`src/rtl/dvfs_pkg.sv`:
```
// Shared DVFS types and widths, used by the OPP selector and the transition sequencer.
package dvfs_pkg;

    localparam int unsigned OPP_W  = 3;
    localparam int unsigned FREQ_W = 32;
    localparam int unsigned VOLT_W = 16;

    typedef enum logic [2:0] {
        StIdle,
        StVUp,
        StVSettle,
        StFChg,
        StVDown,
        StDone
    } seq_state_t;

    typedef struct packed {
        logic [OPP_W-1:0]  opp;
        logic [FREQ_W-1:0] freq;
        logic [VOLT_W-1:0] volt;
    } opp_t;

endpackage

```
`src/rtl/dvfs_seq_timer.sv`:
```
// Loadable down-counter; expired is high during the last counted cycle.
module dvfs_seq_timer #(
    parameter int unsigned CNT_W = 12
) (
    input  logic             clk,
    input  logic             rst_n,
    input  logic             load,
    input  logic [CNT_W-1:0] load_val,
    output logic             expired
);

    logic [CNT_W-1:0] cnt_q;

    always_ff @(posedge clk or negedge rst_n) begin
        if (!rst_n) begin
            cnt_q <= '0;
        end else if (load) begin
            cnt_q <= load_val;
        end else if (cnt_q != '0) begin
            cnt_q <= cnt_q - 1'b1;
        end
    end

    assign expired = (cnt_q == CNT_W'(1));

endmodule

```
`src/rtl/dvfs_transition_sequencer.sv`:
```
// Orders regulator and PLL handshakes for an OPP change: volts up before freq up,
// freq down before volts down; gates the core clock while the PLL relocks.
module dvfs_transition_sequencer
    import dvfs_pkg::*;
#(
    parameter int unsigned       SETTLE_CYC  = 32,
    parameter int unsigned       TIMEOUT_CYC = 2048,
    parameter logic [OPP_W-1:0]  RST_OPP     = 3'd0,
    parameter logic [FREQ_W-1:0] RST_FREQ    = 32'd100_000_000,
    parameter logic [VOLT_W-1:0] RST_VOLT    = 16'd700
) (
    input  logic              clk,
    input  logic              rst_n,
    input  logic [OPP_W-1:0]  req_opp,
    input  logic [FREQ_W-1:0] req_freq,
    input  logic [VOLT_W-1:0] req_volt,
    output logic              vreg_req,
    output logic [VOLT_W-1:0] vreg_target,
    input  logic              vreg_ack,
    output logic              pll_req,
    output logic [FREQ_W-1:0] pll_freq,
    input  logic              pll_lock,
    output logic              clk_en,
    output logic [OPP_W-1:0]  cur_opp,
    output logic              busy,
    output logic              done,
    output logic              fault,
    input  logic              fault_clr
);

    localparam int unsigned MAX_CYC = (SETTLE_CYC > TIMEOUT_CYC) ? SETTLE_CYC : TIMEOUT_CYC;
    localparam int unsigned CNT_W   = $clog2(MAX_CYC) + 1;

    seq_state_t        state_q, state_d;
    opp_t              tgt_q, tgt_d;
    logic              start, timeout_hit, entering;
    logic              tmr_load, tmr_expired;
    logic [CNT_W-1:0]  tmr_val;

    logic              vreg_req_q, pll_req_q, clk_en_q, busy_q, done_q, fault_q;
    logic [VOLT_W-1:0] vreg_target_q;
    logic [FREQ_W-1:0] pll_freq_q;
    logic [OPP_W-1:0]  cur_opp_q;

    dvfs_seq_timer #(
        .CNT_W(CNT_W)
    ) u_timer (
        .clk     (clk),
        .rst_n   (rst_n),
        .load    (tmr_load),
        .load_val(tmr_val),
        .expired (tmr_expired)
    );

    // A pending fault_clr wins over a new request for this cycle.
    assign start = (state_q == StIdle) && !fault_q && !fault_clr && (req_opp != cur_opp_q);

    always_comb begin
        state_d     = state_q;
        tgt_d       = tgt_q;
        timeout_hit = 1'b0;
        tmr_load    = 1'b0;
        tmr_val     = CNT_W'(TIMEOUT_CYC);
        if (start) begin
            tgt_d = '{opp: req_opp, freq: req_freq, volt: req_volt};
        end
        unique case (state_q)
            StIdle: begin
                if (start) begin
                    if (req_volt > vreg_target_q)     state_d = StVUp;
                    else if (req_freq != pll_freq_q)  state_d = StFChg;
                    else if (req_volt < vreg_target_q) state_d = StVDown;
                    else                               state_d = StDone;
                end
            end
            StVUp: begin
                if (vreg_ack)         state_d = StVSettle;
                else if (tmr_expired) timeout_hit = 1'b1;
            end
            StVSettle: begin
                if (tmr_expired) state_d = (tgt_q.freq != pll_freq_q) ? StFChg : StDone;
            end
            StFChg: begin
                if (pll_lock)         state_d = (tgt_q.volt < vreg_target_q) ? StVDown : StDone;
                else if (tmr_expired) timeout_hit = 1'b1;
            end
            StVDown: begin
                if (vreg_ack)         state_d = StDone;
                else if (tmr_expired) timeout_hit = 1'b1;
            end
            StDone:  state_d = StIdle;
            default: state_d = StIdle;
        endcase
        if (timeout_hit) state_d = StIdle;

        entering = (state_d != state_q);
        if (entering && (state_d inside {StVUp, StFChg, StVDown})) tmr_load = 1'b1;
        if (entering && (state_d == StVSettle)) begin
            tmr_load = 1'b1;
            tmr_val  = CNT_W'(SETTLE_CYC);
        end
    end

    always_ff @(posedge clk or negedge rst_n) begin
        if (!rst_n) begin
            state_q       <= StIdle;
            tgt_q         <= '{opp: RST_OPP, freq: RST_FREQ, volt: RST_VOLT};
            vreg_req_q    <= 1'b0;
            pll_req_q     <= 1'b0;
            clk_en_q      <= 1'b1;
            busy_q        <= 1'b0;
            done_q        <= 1'b0;
            fault_q       <= 1'b0;
            vreg_target_q <= RST_VOLT;
            pll_freq_q    <= RST_FREQ;
            cur_opp_q     <= RST_OPP;
        end else begin
            state_q <= state_d;
            tgt_q   <= tgt_d;
            busy_q  <= (state_d != StIdle);
            done_q  <= (state_d == StDone);
            if (fault_clr && state_q == StIdle) fault_q <= 1'b0;
            if (timeout_hit)                    fault_q <= 1'b1;
            // Release handshakes on leaving a state; entry assignments below override.
            if (entering) begin
                if (state_q == StVUp || state_q == StVDown) vreg_req_q <= 1'b0;
                if (state_q == StFChg) begin
                    pll_req_q <= 1'b0;
                    clk_en_q  <= 1'b1;
                end
                unique case (state_d)
                    StVUp, StVDown: begin
                        vreg_target_q <= tgt_d.volt;
                        vreg_req_q    <= 1'b1;
                    end
                    StFChg: begin
                        pll_freq_q <= tgt_d.freq;
                        pll_req_q  <= 1'b1;
                        clk_en_q   <= 1'b0;
                    end
                    StDone:  cur_opp_q <= tgt_d.opp;
                    default: ;
                endcase
            end
        end
    end

    assign vreg_req    = vreg_req_q;
    assign vreg_target = vreg_target_q;
    assign pll_req     = pll_req_q;
    assign pll_freq    = pll_freq_q;
    assign clk_en      = clk_en_q;
    assign cur_opp     = cur_opp_q;
    assign busy        = busy_q;
    assign done        = done_q;
    assign fault       = fault_q;

endmodule

```
`config.mk`:
```
export PLATFORM = ihp-sg13g2
export DESIGN_NAME = dvfs_transition_sequencer
export DESIGN_NICKNAME = d
export VERILOG_FILES = /design/src/rtl/dvfs_pkg.sv /design/src/rtl/dvfs_seq_timer.sv /design/src/rtl/dvfs_transition_sequencer.sv
export SDC_FILE = /design/constraint.sdc
export NUM_CORES = 1
export LEC_CHECK = 0
export BUFFER_PORTS_ARGS = -buffer_cell sg13g2_buf_2
export CORE_ASPECT_RATIO = 0.8
export CORE_MARGIN = 18
export CORE_UTILIZATION = 30
export DETAILED_ROUTE_END_ITERATION = 8
export PLACE_DENSITY = 0.5
export SETUP_SLACK_MARGIN = 0.05
export SYNTH_ARGS = -nofsm -noshare
export SYNTH_HDL_FRONTEND = slang
export SYNTH_SLANG_ARGS = --single-unit
```
`constraint.sdc`:
```
create_clock -name clk -period 2.2 [get_ports clk]
set_input_delay 0.66 -clock clk [delete_from_list [all_inputs] [get_ports clk]]
set_output_delay 0.66 -clock clk [all_outputs]
set_load 0.02 [all_outputs]
```
==> results.py, run 1 <==
metrics = {
    "finish": {
        "antenna_cells": 0,
        "fillers": 2379,
        "layout_common_cells": "132 x buf_1, 123 x dfrbpq_1, 115 x buf_2",
        "seqCellArea_um2": 6030,
        "drive_above_1_share": 0.226,
        "multi_input_area_um2": 5290,
        "area_growth_pct": 32.4,
        "finalNonFillerCells": 914,
        "num-nets-final": 967,
        "final_common_cell": "buf_1",
    },
    "cts": {
        "root_buffer": "buf_8",
        "clk_pin_slew_worst_paths_ps": 20,
        "clock_latency_ps": 380,
        "cts_tree": "built",
        "cts_max_level": 5,
        "clock-sinks": 123,
        "cts-buffers-inserted": 49,
        "cts.path.max_buffers": 3,
    },
    "worst_setup_path": {
        "critPathMaxFanout": 6,
        "critical_path_buf_inv_count": 4,
        "cp-end-kind": "register",
        "critPathTopFamily": "simple AND/OR/NAND/NOR gates",
        "max_stage_delay_ps": 190,
        "required_ps": 2450,
        "arrival_ps": 2450,
        "cp-start-kind": "primary input",
        "path_cells": "buf_8 -> xor2_1 -> nand4_1 -> buf_4 -> nor4_2 -> buf_2 -> and3_2 -> nor3_2 -> a221oi_1 -> nand4_1 -> o21ai_1 -> buf_4 -> mux2_1",
        "crit_slowest_cell": "a221oi_1",
        "path_class": "primary input to register",
    },
    "route": {
        "firstDrtPassIters": 4,
        "top_layer": "Metal4",
        "wl_metal2_um": 14100,
        "drcViolationCount": 0,
        "routed-via-count": 5402,
        "drt-total-wl_um": 26200,
        "wl_metal3_um": 11600,
        "final_antenna_net_count": 0,
        "route.detailed.wl_per_inst_um": 28.7,
        "viasPerCell": 5.91,
        "drt_iter0_markers": 191,
        "wl_metal4_um": 428,
    },
    "outcome": {
        "outcome": "complete, but fails checks",
        "violations": "fanout limit, setup timing",
    },
    "synthesis": {
        "syn_area_per_cell_um2": 18.9,
        "syn_area_um2": 11700,
        "ys_seq_area_frac": 0.513,
        "ys_warn_count": 1,
        "synth_top_area_frac": 0.513,
        "synth_nets": 676,
        "yosysTopAreaCell": "dfrbpq_1",
        "synth_area_leaders": "dfrbpq_1 51%, mux2_1 11%, xor2_1 7.0%, o21ai_1 4.3%, xnor2_1 3.8%",
        "synth-seq-cells": 123,
        "synth_cell_types": 32,
        "syn_inst": 620,
    },
    "timing": {
        "finalClockSkew_ps": 16.7,
        "drv_slew": 0,
        "fin_crit_sh": 1.00,
        "setup_viol": 3,
        "rsz0062_at_grt": "yes",
        "finalCriticalPeriod_ps": 2200,
        "fanout_violations": 1,
        "tightest_slew_ps": 263,
        "hold_violations": 0,
        "slew_headroom": 0.895,
        "whs_ps": 297,
        "fmax_mhz": 454,
        "worst_slack_ps": -1.27,
    },
    "floorplan": {
        "die_area_um2": 54800,
        "die_width_um": 257,
        "pin_count": 113,
        "start_util": 0.306,
        "design.core.area_um2": 38400,
        "num_tap_cells": 0,
        "dieHeight_um": 213,
        "rows": 46,
    },
    "grt": {
        "antenna_found_initial": 0,
        "overflow": 0,
        "grt_pass1_vias": 5831,
        "grt_use_total": 0.0638,
        "grt_max_degree": 17,
        "grt_pass1_wl_um": 40200,
    },
    "pwr": {
        "p_comb_frac": 0.351,
        "p_per_area_nw_per_um2": 810,
        "p_switching_uw": 3570,
        "switching_share": 0.284,
        "ir_worst_vdd_mv": 9.20,
        "fin_total_pwr_uw": 12600,
        "seq_power_share": 0.409,
        "intPower_uw": 9020,
        "pwr-share-clk": 0.240,
        "leakage_uw": 1.53,
    },
    "place": {
        "numPortBuffers": 112,
        "gp_congestion": 0.466,
        "hpwl_um": 20800,
        "dp.cells": 851,
    },
    "hold_path": {
        "hold_path_class": "register to register",
    },
    "run": {
        "cap_violations": 0,
    },
}
-- registers in the layout, summed over array words and instances, names as in the netlist --
| register | cells |
|---|---|
| clk_en | 1 |
| pll_req | 1 |
| tgt_q | 51 |
| busy | 1 |
| cur_opp | 3 |
| vreg_target | 16 |
| vreg_req | 1 |
| done | 1 |
| fault | 1 |
| state_q | 3 |
| u_timer.cnt_q | 12 |
| pll_freq | 32 |
-- area by class of cell --
cell class                      count  area share
Clock buffer                       49      0.0968
Multi-Input combinational cell    434       0.340
Sequential cell                   123       0.388
Clock inverter                      5     0.00175
Timing Repair Buffer              269       0.162
Inverter                           34      0.0119
-- tightest hold or removal path, cell delays in order (launching register included) --
cell	delay (ps)
dfrbpq_1	170
o21ai_1	40
nand2b_1	50
-- worst paths after layout --
kind | start | endpoint | slack, ps | depth (start not counted)
worst max-delay path | req_freq[24] | vreg_target[13]$_DFFE_PN0P_ | -1 | 13
worst min-delay path | clk_en$_DFFE_PN1P_ | clk_en$_DFFE_PN1P_ | 300 | 2
worst max register to register | pll_freq[0]$_DFFE_PN0P_ | vreg_target[13]$_DFFE_PN0P_ | 100 | 12
worst min register to register | clk_en$_DFFE_PN1P_ | clk_en$_DFFE_PN1P_ | 300 | 2
max in group asynchronous | rst_n | done$_DFF_PN0_ | 1090 | 3
min in group asynchronous | rst_n | pll_freq[3]$_DFFE_PN0P_ | 700 | 2
-- synthesized netlist by cell type, drive strengths merged --
cell / number
a21o: 6
a21oi: 9
a221oi: 9
a22oi: 3
and2: 2
and3: 3
and4: 2
buf: 29
dfrbpq: 123
inv: 34
mux2: 68
nand2: 56
nand2b: 20
nand3: 7
nand3b: 2
nand4: 15
nor2: 23
nor2b: 22
nor3: 11
nor4: 25
o21ai: 55
or2: 3
or3: 2
or4: 3
xnor2: 31
xor2: 57
-- kinds of logic after synthesis --
logic type	share of synthesized area
AND/OR/NAND/NOR	0.153
AO/OA/AOI/OAI	0.0699
buffers and inverters	0.0502
multiplexers	0.105
XOR/XNOR	0.109
flip-flops	0.513
-- timing repair --
action	4_1_cts	5_1_grt
gates cloned	0	0
hold buffers	0	0
resized for setup	8	16
setup buffers	4	5
endpoints found under the setup margin	65	63
pin swaps	8	14
-- power by group through the flow --
stage	combinational, µW	clock (µW)	sequential (µW)
after CTS	4360	3060	5160
after global routing	4840	3170	5260
after floorplan	2880	0	5180
after detailed placement	4230	0	5180
final	4410	3020	5150
after global placement	4190	0	5160
-- metal layers --
| layer | vias to the layer above | global-route usage |
|---|---|---|
| Metal1 | 2821 | - |
| Metal2 | 2507 | 0.156 |
| Metal3 | 74 | 0.103 |
| Metal4 | 0 | 0.00182 |
| Metal5 | - | 0 |
-- stage by stage --
step | TNS [ps] | util | instance area [µm²] | setup slack, ps
3_3_place_gp | -26100 | 0.356 | 13700 | -438
6_report | -1.58 | 0.405 | 15500 | -1.27
5_1_grt | -2790 | 0.405 | 15500 | -117
2_1_floorplan | 0 | - | 11800 | 1.29
3_5_place_dp | -30440 | 0.356 | 13700 | -534
4_1_cts | 0 | 0.400 | 15300 | 22.8
Note: power is estimated with default switching activity, not from simulation.
==> inputs of run 2 (changes only) <==
--- a/config.mk
+++ b/config.mk
@@ -9,9 +9,11 @@
 export CORE_ASPECT_RATIO = 0.8
 export CORE_MARGIN = 18
 export CORE_UTILIZATION = 30
+export CTS_BUF_LIST = sg13g2_buf_2 sg13g2_buf_4 sg13g2_buf_8
 export DETAILED_ROUTE_END_ITERATION = 8
 export PLACE_DENSITY = 0.5
 export SETUP_SLACK_MARGIN = 0.05
+export SLEW_MARGIN = 25
 export SYNTH_ARGS = -nofsm -noshare
 export SYNTH_HDL_FRONTEND = slang
 export SYNTH_SLANG_ARGS = --single-unit
==> results.py, run 2 (synthesized netlist as in run 1, its figures left out) <==
metrics = {
    "worst_setup_path": {
        "arrival_ps": 2410,
        "path_class": "primary input to register",
        "critPathMaxFanout": 8,
        "required_ps": 2380,
        "cp-start-kind": "primary input",
        "cp-end-kind": "register",
    },
    "cts": {
        "clock_latency_ps": 300,
        "cts-buffers-inserted": 49,
        "clk_pin_slew_worst_paths_ps": 20,
        "clock-sinks": 123,
        "cts_tree": "built",
        "root_buffer": "buf_8",
        "cts_max_level": 5,
        "cts.path.max_buffers": 3,
    },
    "timing": {
        "fin_crit_sh": 1.01,
        "whs_ps": 298,
        "hold_violations": 0,
        "setup_viol": 25,
        "rsz0062_at_grt": "yes",
        "fmax_mhz": 448,
        "worst_slack_ps": -31.6,
        "tightest_slew_ps": 265,
        "finalClockSkew_ps": 5.05,
        "drv_slew": 0,
        "setup-tns-final_ps": -438,
        "fanout_violations": 1,
        "finalCriticalPeriod_ps": 2230,
        "slew_headroom": 0.894,
    },
    "route": {
        "final_antenna_net_count": 0,
        "drt_iter0_markers": 208,
        "wl_metal3_um": 11700,
        "route.detailed.wl_per_inst_um": 28.8,
        "drcViolationCount": 0,
        "wl_metal2_um": 14300,
        "routed-via-count": 5433,
        "wl_metal4_um": 490,
        "drt-total-wl_um": 26500,
        "viasPerCell": 5.92,
        "firstDrtPassIters": 4,
    },
    "floorplan": {
        "die_area_um2": 54800,
        "start_util": 0.306,
        "design.core.area_um2": 38400,
        "pin_count": 113,
        "die_width_um": 257,
        "num_tap_cells": 0,
        "dieHeight_um": 213,
        "rows": 46,
    },
    "outcome": {
        "outcome": "complete, but fails checks",
        "violations": "fanout limit, setup timing",
    },
    "pwr": {
        "p_comb_frac": 0.380,
        "fin_total_pwr_uw": 12200,
        "seq_power_share": 0.423,
        "pwr-share-clk": 0.197,
        "p_per_area_nw_per_um2": 788,
        "switching_share": 0.290,
        "p_switching_uw": 3530,
        "leakage_uw": 1.53,
        "intPower_uw": 8650,
        "ir_worst_vdd_mv": 10.1,
    },
    "finish": {
        "final_common_cell": "buf_1",
        "fillers": 2399,
        "largest_register": "tgt_q",
        "drive_above_1_share": 0.242,
        "num-nets-final": 971,
        "fin_area_um2": 15500,
        "area_growth_pct": 31.7,
        "seqCellArea_um2": 6030,
        "largest_reg_flops": 51,
        "layout_common_cells": "132 x buf_1, 123 x dfrbpq_1, 115 x buf_2",
        "finalNonFillerCells": 918,
        "multi_input_area_um2": 5330,
        "antenna_cells": 0,
    },
    "place": {
        "dp.cells": 851,
        "gp_congestion": 0.466,
        "numPortBuffers": 112,
        "placed_area_um2": 13700,
        "hpwl_um": 20800,
    },
    "grt": {
        "grt_pass1_vias": 5865,
        "grt_use_total": 0.0641,
        "overflow": 0,
        "antenna_found_initial": 0,
        "grt_pass1_wl_um": 40300,
        "grt_max_degree": 17,
    },
    "run": {
        "cap_violations": 0,
    },
    "hold_path": {
        "hold_path_class": "register to register",
    },
}
run 2: layout make-up:
cell class              instances  area share
clock inverters                 5     0.00176
repair buffers                273       0.177
flip-flops and latches        123       0.390
inverters                      34      0.0120
multi-input cells             434       0.345
clock buffers                  49      0.0748
run 2: per-layer routing:
layer,vias to the layer above,share of wire,track usage
Metal1,2832,-,-
Metal2,2515,0.54,0.156
Metal5,-,0.00038,0
Metal3,84,0.44,0.105
Metal4,2,0.019,0.00103
run 2: critical path, stage by stage:
cell and delay, ps:
buf_8 60, xnor2_1 100, nand4_1 220, nor4_2 160, buf_2 110, nand3_1 70, buf_4 100, o21ai_1 120
and3_1 170, nand2b_1 70, o21ai_1 190, buf_4 200, mux2_1 170
run 2: worst paths after layout:
check / from / end / slack, ps / depth (start not counted)
setup / recovery: req_freq[19] / vreg_target[1]$_DFFE_PN0P_ / -30 / 13
hold / removal: clk_en$_DFFE_PN1P_ / clk_en$_DFFE_PN1P_ / 300 / 2
setup reg to reg: vreg_target[3]$_DFFE_PN1P_ / vreg_target[1]$_DFFE_PN0P_ / 120 / 11
hold reg to reg: clk_en$_DFFE_PN1P_ / clk_en$_DFFE_PN1P_ / 300 / 2
max in group asynchronous: rst_n / done$_DFF_PN0_ / 1020 / 3
min in group asynchronous: rst_n / pll_freq[3]$_DFFE_PN0P_ / 760 / 2
run 2: power by group through the flow:
stage | clock network (µW) | logic (µW) | registers (µW)
2_1_floorplan | 0 | 2880 | 5180
3_3_place_gp | 0 | 4190 | 5160
3_5_place_dp | 0 | 4230 | 5180
4_1_cts | 2440 | 4370 | 5160
5_1_grt | 2550 | 5050 | 5260
6_report | 2400 | 4620 | 5160
run 2: metrics by stage:
stage / util / setup slack (ps)
4_1_cts: 0.393 / -1.19
5_1_grt: 0.403 / -150
6_report: 0.403 / -31.6
3_3_place_gp: 0.356 / -438
3_5_place_dp: 0.356 / -534
2_1_floorplan: - / 1.29
run 2: timing repair:
| item | in CTS | in global routing |
|---|---|---|
| hold buffers | 0 | 0 |
| pin swaps | 11 | 9 |
| resized for setup | 17 | 35 |
| setup buffers | 6 | 10 |
| setup endpoints to repair | 66 | 65 |
==> inputs of run 3 (changes only) <==
--- a/config.mk
+++ b/config.mk
@@ -5,13 +5,14 @@
 export SDC_FILE = /design/constraint.sdc
 export NUM_CORES = 1
 export LEC_CHECK = 0
+export ABC_AREA = 1
 export BUFFER_PORTS_ARGS = -buffer_cell sg13g2_buf_2
 export CORE_ASPECT_RATIO = 0.8
 export CORE_MARGIN = 18
 export CORE_UTILIZATION = 30
 export CTS_BUF_LIST = sg13g2_buf_2 sg13g2_buf_4 sg13g2_buf_8
 export DETAILED_ROUTE_END_ITERATION = 8
-export PLACE_DENSITY = 0.5
+export PLACE_DENSITY = 0.49
 export SETUP_SLACK_MARGIN = 0.05
 export SLEW_MARGIN = 25
 export SYNTH_ARGS = -nofsm -noshare
==> results.py, run 3 <==
metrics = {
    "outcome": {
        "outcome": "complete, but fails checks",
        "violations": "fanout limit",
    },
    "synthesis": {
        "synth_cell_types": 35,
        "ys_warn_count": 1,
        "synth_top_area_frac": 0.490,
        "syn_area_per_cell_um2": 15.3,
        "syn_area_um2": 12300,
        "synth_nets": 859,
        "ys_seq_area_frac": 0.490,
        "synth.most_common_cell": "dfrbpq_1",
        "synth_common_cells": "123 x dfrbpq_1, 122 x nand2_1, 107 x inv_1",
        "yosysTopAreaCell": "dfrbpq_1",
        "syn_inst": 803,
        "synth_area_leaders": "dfrbpq_1 49%, nand2_1 7.2%, o21ai_1 6.8%, xnor2_1 4.8%, inv_1 4.7%",
        "ys.flop_type": "dfrbpq_1",
        "synth-seq-cells": 123,
    },
    "route": {
        "drt_iter0_markers": 217,
        "wl_metal4_um": 125,
        "wl_metal2_um": 14400,
        "drcViolationCount": 0,
        "firstDrtPassIters": 4,
        "final_antenna_net_count": 0,
        "route.detailed.wl_per_inst_um": 25.1,
        "top_layer": "Metal4",
        "wl_metal3_um": 13400,
        "routed-via-count": 5977,
        "drt-total-wl_um": 27800,
        "viasPerCell": 5.39,
    },
    "grt": {
        "overflow": 0,
        "grt_max_degree": 17,
        "grt_pass1_wl_um": 42200,
        "grt_use_total": 0.0639,
        "antenna_found_initial": 0,
        "grt_pass1_vias": 6405,
    },
    "timing": {
        "slew_headroom": 0.895,
        "finalClockSkew_ps": 4.79,
        "worst_slack_ps": 60.4,
        "finalCriticalPeriod_ps": 2140,
        "rsz0062_at_grt": "yes",
        "drv_slew": 0,
        "setup_viol": 0,
        "hold_violations": 0,
        "tightest_slew_ps": 263,
        "fin_crit_sh": 0.973,
        "fmax_mhz": 467,
        "fanout_violations": 1,
    },
    "cts": {
        "root_buffer": "buf_8",
        "clock-sinks": 123,
        "cts-buffers-inserted": 49,
        "cts.path.max_buffers": 3,
        "clk_pin_slew_worst_paths_ps": 20,
        "clock_latency_ps": 300,
        "cts_max_level": 5,
        "hold_buffers": 0,
        "cts_tree": "built",
    },
    "pwr": {
        "switching_share": 0.327,
        "p_per_area_nw_per_um2": 826,
        "p_switching_uw": 4320,
        "seq_power_share": 0.392,
        "intPower_uw": 8880,
        "ir_worst_vdd_mv": 17.3,
        "p_comb_frac": 0.425,
        "pwr-share-clk": 0.183,
        "leakage_uw": 1.60,
    },
    "worst_setup_path": {
        "critPathMaxFanout": 8,
        "crit_slowest_cell": "nand4_1",
        "cp-start-kind": "primary input",
        "cpMostUsedCell": "nand2_2",
        "max_stage_delay_ps": 170,
        "path_cells": "buf_16 -> xor2_1 -> nand2_1 -> nor2_2 -> nand4_1 -> nor2_2 -> nand2_2 -> nor2_2 -> nand2_2 -> nand2_2 -> nand2_2 -> xnor2_1 -> nor2_2 -> nand2_2 -> nand2_2 -> buf_2 -> buf_8 -> buf_8 -> nand2_2",
        "cp-end-kind": "register",
        "required_ps": 2380,
        "arrival_ps": 2320,
        "path_class": "primary input to register",
    },
    "floorplan": {
        "design.core.area_um2": 40200,
        "pin_count": 113,
        "die_area_um2": 57000,
        "start_util": 0.306,
        "die_width_um": 262,
        "rows": 47,
        "num_tap_cells": 0,
        "dieHeight_um": 217,
    },
    "hold_path": {
        "hold_path_class": "register to register",
    },
    "finish": {
        "finalNonFillerCells": 1109,
        "largest_reg_flops": 51,
        "num-nets-final": 1162,
        "multi_input_area_um2": 5380,
        "antenna_cells": 0,
        "fillers": 2591,
        "drive_above_1_share": 0.254,
        "final_common_cell": "buf_1",
        "area_growth_pct": 29.9,
        "layout_common_cells": "132 x buf_1, 123 x dfrbpq_1, 122 x buf_2",
        "largest_register": "tgt_q",
        "seqCellArea_um2": 6030,
    },
    "place": {
        "gp_congestion": 0.525,
        "pre_cts_slack_ps": -396,
        "hpwl_um": 22200,
        "dp.cells": 1042,
        "numPortBuffers": 112,
    },
    "run": {
        "cap_violations": 0,
    },
}
==> run 3: layout make-up <==
cell class              instances  share of cell area
flip-flops and latches        123               0.377
multi-input cells             535               0.336
repair buffers                279               0.171
clock buffers                  49              0.0723
inverters                     118              0.0417
clock inverters                 5             0.00170
==> run 3: worst paths after layout <==
| path | slack, ps | depth (start not counted) | start | to |
|---|---|---|---|---|
| setup / recovery | 60 | 19 | req_freq[20] | clk_en$_DFFE_PN1P_ |
| hold / removal | 300 | 2 | pll_req$_DFFE_PN0P_ | pll_req$_DFFE_PN0P_ |
| setup reg to reg | 160 | 17 | pll_freq[23]$_DFFE_PN1P_ | clk_en$_DFFE_PN1P_ |
| hold reg to reg | 300 | 2 | pll_req$_DFFE_PN0P_ | pll_req$_DFFE_PN0P_ |
| max in group asynchronous | 1050 | 3 | rst_n | u_timer.cnt_q[0]$_DFFE_PN0P_ |
| min in group asynchronous | 770 | 2 | rst_n | tgt_q[36]$_DFF_PN1_ |
==> run 3: cells by family (layout without fill, tap and decap cells) <==
logic type                count (synthesis)  in the layout  share of synthesized area
xor gates and xnor gates                 68             68                     0.0802
buffers and inverters                   145            451                     0.0900
and+or+nand+nor                         309            309                      0.214
DFF                                     123            123                      0.490
muxes                                     7              7                     0.0103
AOI/OAI and AO/OA                       151            151                      0.116
==> run 3: power by group through the flow <==
stage               clock network, µW  registers [µW]  logic [µW]
global placement                    0            5210        4770
global route                     2560            5290        6240
CTS                              2440            5190        4890
floorplan                           0            5230        3200
finish                           2410            5180        5610
detailed placement                  0            5210        4760
==> run 3: worst max-delay path: cells and delay by family <==
kind,cells,cell delay (ps)
XOR/XNOR,2,270
buffers and inverters,4,320
AND/OR/NAND/NOR,13,1070
==> run 3: per-layer routing <==
layer | track usage | up-vias
Metal3 | 0.114 | 30
Metal2 | 0.144 | 2652
Metal5 | 0 | -
Metal1 | - | 3295
Metal4 | 0 | 0
==> run 3: stage by stage <==
step | hold WS [ps] | cell area [µm²] | setup TNS [ps] | utilization | power, µW
after global routing | 324 | 16000 | -3930 | 0.398 | 14100
after detailed placement | 289 | 14100 | -21270 | 0.352 | 9970
after global placement | 293 | 14100 | -22320 | 0.352 | 9970
after CTS | 306 | 15400 | 0 | 0.383 | 12500
after floorplan | 265 | 12300 | 0 | - | 8430
final | 300 | 16000 | 0 | 0.398 | 13200
==> run 3: timing repair <==
item,4_1_cts,5_1_grt
endpoints found under the hold margin,0,0
setup endpoints to repair,57,67
pin swaps,5,11
setup buffers,5,8
gates resized for setup,7,76
